===== src/rtl/arb2_mux4_pkg.sv =====
// Shared definitions for the two-requester arbiter family: state
// encodings and the helper that resolves one arbitration decision.
package arb2_mux4_pkg;

  // Grant states; encodings are fixed so later arbiters can reuse them.
  typedef enum logic [1:0] {
    IDLE  = 2'd0,
    GNT_A = 2'd1,
    GNT_B = 2'd2
  } arb_state_t;

  // Requester identifiers as carried on SEL and in the LAST register.
  localparam logic OWNER_A = 1'b0;
  localparam logic OWNER_B = 1'b1;

  // Picks the winner when both requesters are asking: whoever was not
  // served last, which gives strict alternation under a sustained tie.
  function automatic logic tie_winner(input logic last);
    return ~last;
  endfunction

endpackage


===== src/rtl/arb2_mux4_mux4bit.sv =====
// Plain 2:1 multiplexer for a 4-bit word; S=0 passes A, S=1 passes B.
module mux4bit (
  input  logic [3:0] A,
  input  logic [3:0] B,
  input  logic       S,
  output logic [3:0] Y
);

  // Pure combinational word select.
  always_comb begin
    Y = S ? B : A;
  end

endmodule


===== src/rtl/arb2_mux4.sv =====
// Two-requester fair arbiter feeding one registered 4-bit output word
// with a valid/ready handshake towards the consumer.
module arb2_mux4
  import arb2_mux4_pkg::*;
#(
  parameter logic STARTPRI = 1'b0
) (
  input  logic       CLK,
  input  logic       RST,
  input  logic       REQA,
  input  logic [3:0] DA,
  output logic       ACKA,
  input  logic       REQB,
  input  logic [3:0] DB,
  output logic       ACKB,
  output logic [3:0] O,
  output logic       OV,
  input  logic       ORDY,
  output logic       SEL
);

  arb_state_t state_q;
  arb_state_t state_nxt;
  logic       last_q;
  logic [3:0] o_q;
  logic       sel_q;
  logic       load;
  logic       grant;
  logic       arb_point;
  logic [3:0] mux_word;

  // A new decision may be taken whenever nothing is held, or the held
  // word leaves this cycle; otherwise everything stays frozen.
  assign arb_point = (state_q == IDLE) || ORDY;

  // The only path from the requesters' data into the output register.
  mux4bit u_mux (
    .A (DA),
    .B (DB),
    .S (grant),
    .Y (mux_word)
  );

  // Next-state and grant decision; grant doubles as the mux select.
  always_comb begin
    state_nxt = state_q;
    load      = 1'b0;
    grant     = sel_q;
    if (arb_point) begin
      unique case ({REQA, REQB})
        2'b10: begin
          state_nxt = GNT_A;
          load      = 1'b1;
          grant     = OWNER_A;
        end
        2'b01: begin
          state_nxt = GNT_B;
          load      = 1'b1;
          grant     = OWNER_B;
        end
        2'b11: begin
          grant     = tie_winner(last_q);
          state_nxt = (grant == OWNER_B) ? GNT_B : GNT_A;
          load      = 1'b1;
        end
        default: begin
          state_nxt = IDLE;
        end
      endcase
    end
  end

  // State, captured word, owner and fairness history; reset discards any
  // pending word and primes LAST so the first tie goes to STARTPRI.
  always_ff @(posedge CLK or posedge RST) begin
    if (RST) begin
      state_q <= IDLE;
      o_q     <= 4'b0000;
      sel_q   <= OWNER_A;
      last_q  <= ~STARTPRI;
    end else begin
      state_q <= state_nxt;
      if (load) begin
        o_q    <= mux_word;
        sel_q  <= grant;
        last_q <= grant;
      end
    end
  end

  // Handshake outputs; acknowledges are combinational on ORDY so the
  // requester can present its next word at the same edge.
  always_comb begin
    OV   = (state_q == GNT_A) || (state_q == GNT_B);
    ACKA = (state_q == GNT_A) && ORDY;
    ACKB = (state_q == GNT_B) && ORDY;
    O    = o_q;
    SEL  = sel_q;
  end

endmodule

===== config.mk =====
export PLATFORM = ihp-sg13g2
export DESIGN_NAME = arb2_mux4
export DESIGN_NICKNAME = d
export VERILOG_FILES = /design/src/rtl/arb2_mux4_pkg.sv /design/src/rtl/arb2_mux4_mux4bit.sv /design/src/rtl/arb2_mux4.sv
export SDC_FILE = /design/constraint.sdc
export NUM_CORES = 1
export LEC_CHECK = 0
export BUFFER_PORTS_ARGS = -buffer_cell sg13g2_buf_2
export CAP_MARGIN = 25
export CORE_AREA = 22 22 85 88
export CTS_BUF_LIST = sg13g2_buf_2 sg13g2_buf_4 sg13g2_buf_8
export DETAILED_ROUTE_END_ITERATION = 10
export DIE_AREA = 0 0 107 110
export HOLD_SLACK_MARGIN = 0.05
export PLACE_DENSITY = 0.54
export SLEW_MARGIN = 20
export SYNTH_ARGS = -nofsm -noshare
export SYNTH_HDL_FRONTEND = slang
export SYNTH_SLANG_ARGS = --single-unit

===== constraint.sdc =====
create_clock -name CLK -period 1.2 [get_ports CLK]
set_input_delay 0.18 -clock CLK [delete_from_list [all_inputs] [get_ports CLK]]
set_output_delay 0.18 -clock CLK [all_outputs]
set_load 0.005 [all_outputs]

==> metrics.csv <==
metric,value,unit
Pint,0.612,mW
Worst slew margin,89.2,%
crit path DAT,0.99,ns
global-route wire length before repair,3680,um
post_cts resized,0,
Hold Slack,0.201,ns
Ant. Diodes,0,
nets@finish,105,
CTS Sinks,8,
measured slew at the worst slew-check pin,0.272,ns
Critical Path Sink Type,register,
post-CTS setup repair buffer count,0,
Syn. warnings,1,
Layout Skew,0.00167,ns
# setup viols final,0,
vias in the first global route,556,
final slew viol count,0,
CP Max Fanout,8,
Row Count,17,
clock power share,13.4,%
"worst slack, placed",0.263,ns
sw power,0.212,mW
crit path kind,reg2reg,
root buffer cell,buf_2,
final wirelength,2330,um
Sw Ratio,25.8,%
Tot GR Track Use,2.95,%
maximum vdd drop,1.86,mV
CTS H-tree depth,1,
synth unique cells,19,
final period utilization,78.8,%
I/O Buffers,20,
max-cap violations,0,
share of layout cells above drive strength 1,26.7,%
Max Fclk,1060,MHz
class of the worst hold path,in2reg,
Detailed Routing Iterations Pass 1,4,
post-synthesis area per instance,14.9,um^2
"antenna viol nets, final",0,
slack of the critical path,0.255,ns
Leak,180,nW
Netlist Area Pre-Place,998,um^2
Tapcell Cnt,0,
deepest clock path buffer count,2,
total gr overflow,0,
placer congestion estimate,0.500,
max-fanout violation count,0,
RSZ-0062 raised after global routing,false,
Post-Syn Nets,80,
cts bufs inserted,3,
DRT iter0 DRCs,64,
# DRC,0,
CTS tree,built,
chip height,110,um
Die X,107,um
total power,0.825,mW
sequential power share,59.1,%
register bit count reported by yosys,8,
sequential area share after synthesis,39.3,%
Avg WL per Cell,25.9,um
Tmin final,0.945,ns
Setup TNS,0,ns
Clock Latency Late Sink,0.15,ns
core area,4040,um^2
Vias/cell,6.17,
# hold bufs at CTS,0,
required time worst endpoint,1.24,ns
initial antenna violation count,0,
die area,11800,um^2
Clock transition at path regs,0.05,ns
Post-DP HPWL,1840,um
Comb power frac,27.5,%
Starting Density,24.7,%
Area growth syn-to-layout,16.7,%
largest net degree at the start of global routing,9,
Startpoint Class,register,
status,"complete, no violations",
vias,555,
final hold violation count,0,
Synth Instances,67,
Pwr Density,708,nW/um^2
# IOs,21,
[stage by stage]
stage / instance area, um^2 / std cells / util (%)
finish: 1160 / 90 / 28.8
detailed placement: 1140 / 87 / 28.2
global route: 1160 / 90 / 28.8
global placement: 1140 / 87 / 28.2
floorplan: 998 / 67 / -
CTS: 1160 / 90 / 28.8
[layout by cell type (no fill, tap or decap)]
cell,instances
a21o_1,1
xor2_1,1
a221oi_1,9
or4_1,4
and3_1,1
nor2_1,2
or2_1,2
dfrbpq_1,8
nand2_1,9
nand2b_1,2
a22oi_1,1
o21ai_1,3
buf_1,4
and2_1,1
inv_1,9
buf_2,24
nand3b_1,1
nor3_1,8
[final timing paths]
kind	slack, ns	cells past startpoint	from	end
setup / recovery	0.25	4	state_q[1]	O[3]
min in group asynchronous	0.42	2	RST	O[1]
hold / removal	0.20	2	ORDY	state_q[0]
setup reg to reg	0.25	4	state_q[1]	O[3]
hold reg to reg	0.32	1	SEL	SEL
max in group asynchronous	0.76	2	RST	state_q[1]
[cell usage after synthesis (all sizes together)]
master,n,area (um^2)
a21o,1,12.7
or4,4,58.1
nor2,2,14.5
buf,5,79.8
and2,1,9.07
o21ai,3,27.2
nand2b,2,18.1
nor3,8,72.6
nand2,9,65.3
or2,2,18.1
a22oi,1,10.8
dfrbpq,8,392
a221oi,9,131
xor2,1,14.5
inv,9,49.0
nand3b,1,12.7
and3,1,12.7
[power groups by stage]
stage / Sequential [mW] / Clock (mW) / Combinational [mW]
6_report: 0.488 / 0.110 / 0.227
5_1_grt: 0.496 / 0.126 / 0.256
4_1_cts: 0.489 / 0.113 / 0.231
3_5_place_dp: 0.495 / 0 / 0.229
3_3_place_gp: 0.491 / 0 / 0.231
2_1_floorplan: 0.486 / 0 / 0.143
[routing by layer]
| layer | vias to the layer above | share of wire, % | routed length [um] | track usage (%) |
|---|---|---|---|---|
| Metal2 | 252 | 56 | 1300 | 7.68 |
| Metal5 | - | 0 | 0 | 0 |
| Metal1 | 297 | - | - | - |
| Metal4 | 0 | 1.2 | 28 | 0 |
| Metal3 | 6 | 43 | 1010 | 4.46 |
[flip-flops by register name, indices dropped and copies added, names as in the netlist]
name     flops
state_q      2
O            4
last_q       1
SEL          1
[worst max-delay path, cell delays in order (launching register included)]
cell and delay [ns]:
dfrbpq_1 0.24, or2_1 0.13, buf_1 0.16, a221oi_1 0.11, or4_1 0.19
[cells by family (layout without fill, tap and decap cells)]
| logic type | Yosys count | after routing | share of synthesized area (%) |
|---|---|---|---|
| flops | 8 | 8 | 39.3 |
| xor+xnor | 1 | 1 | 1.45 |
| simple gates | 30 | 30 | 28.2 |
| compound gates | 14 | 14 | 18.2 |
| buf+inv | 14 | 37 | 12.9 |
[area by class of cell]
cell class,count,area [um^2]
inverters,9,49.0
flip-flops and latches,8,392
fillers,303,2880
repair buffers,25,220
multi-input cells,45,477
clock buffers,3,27.2
Power figures use the tool's default switching activity.
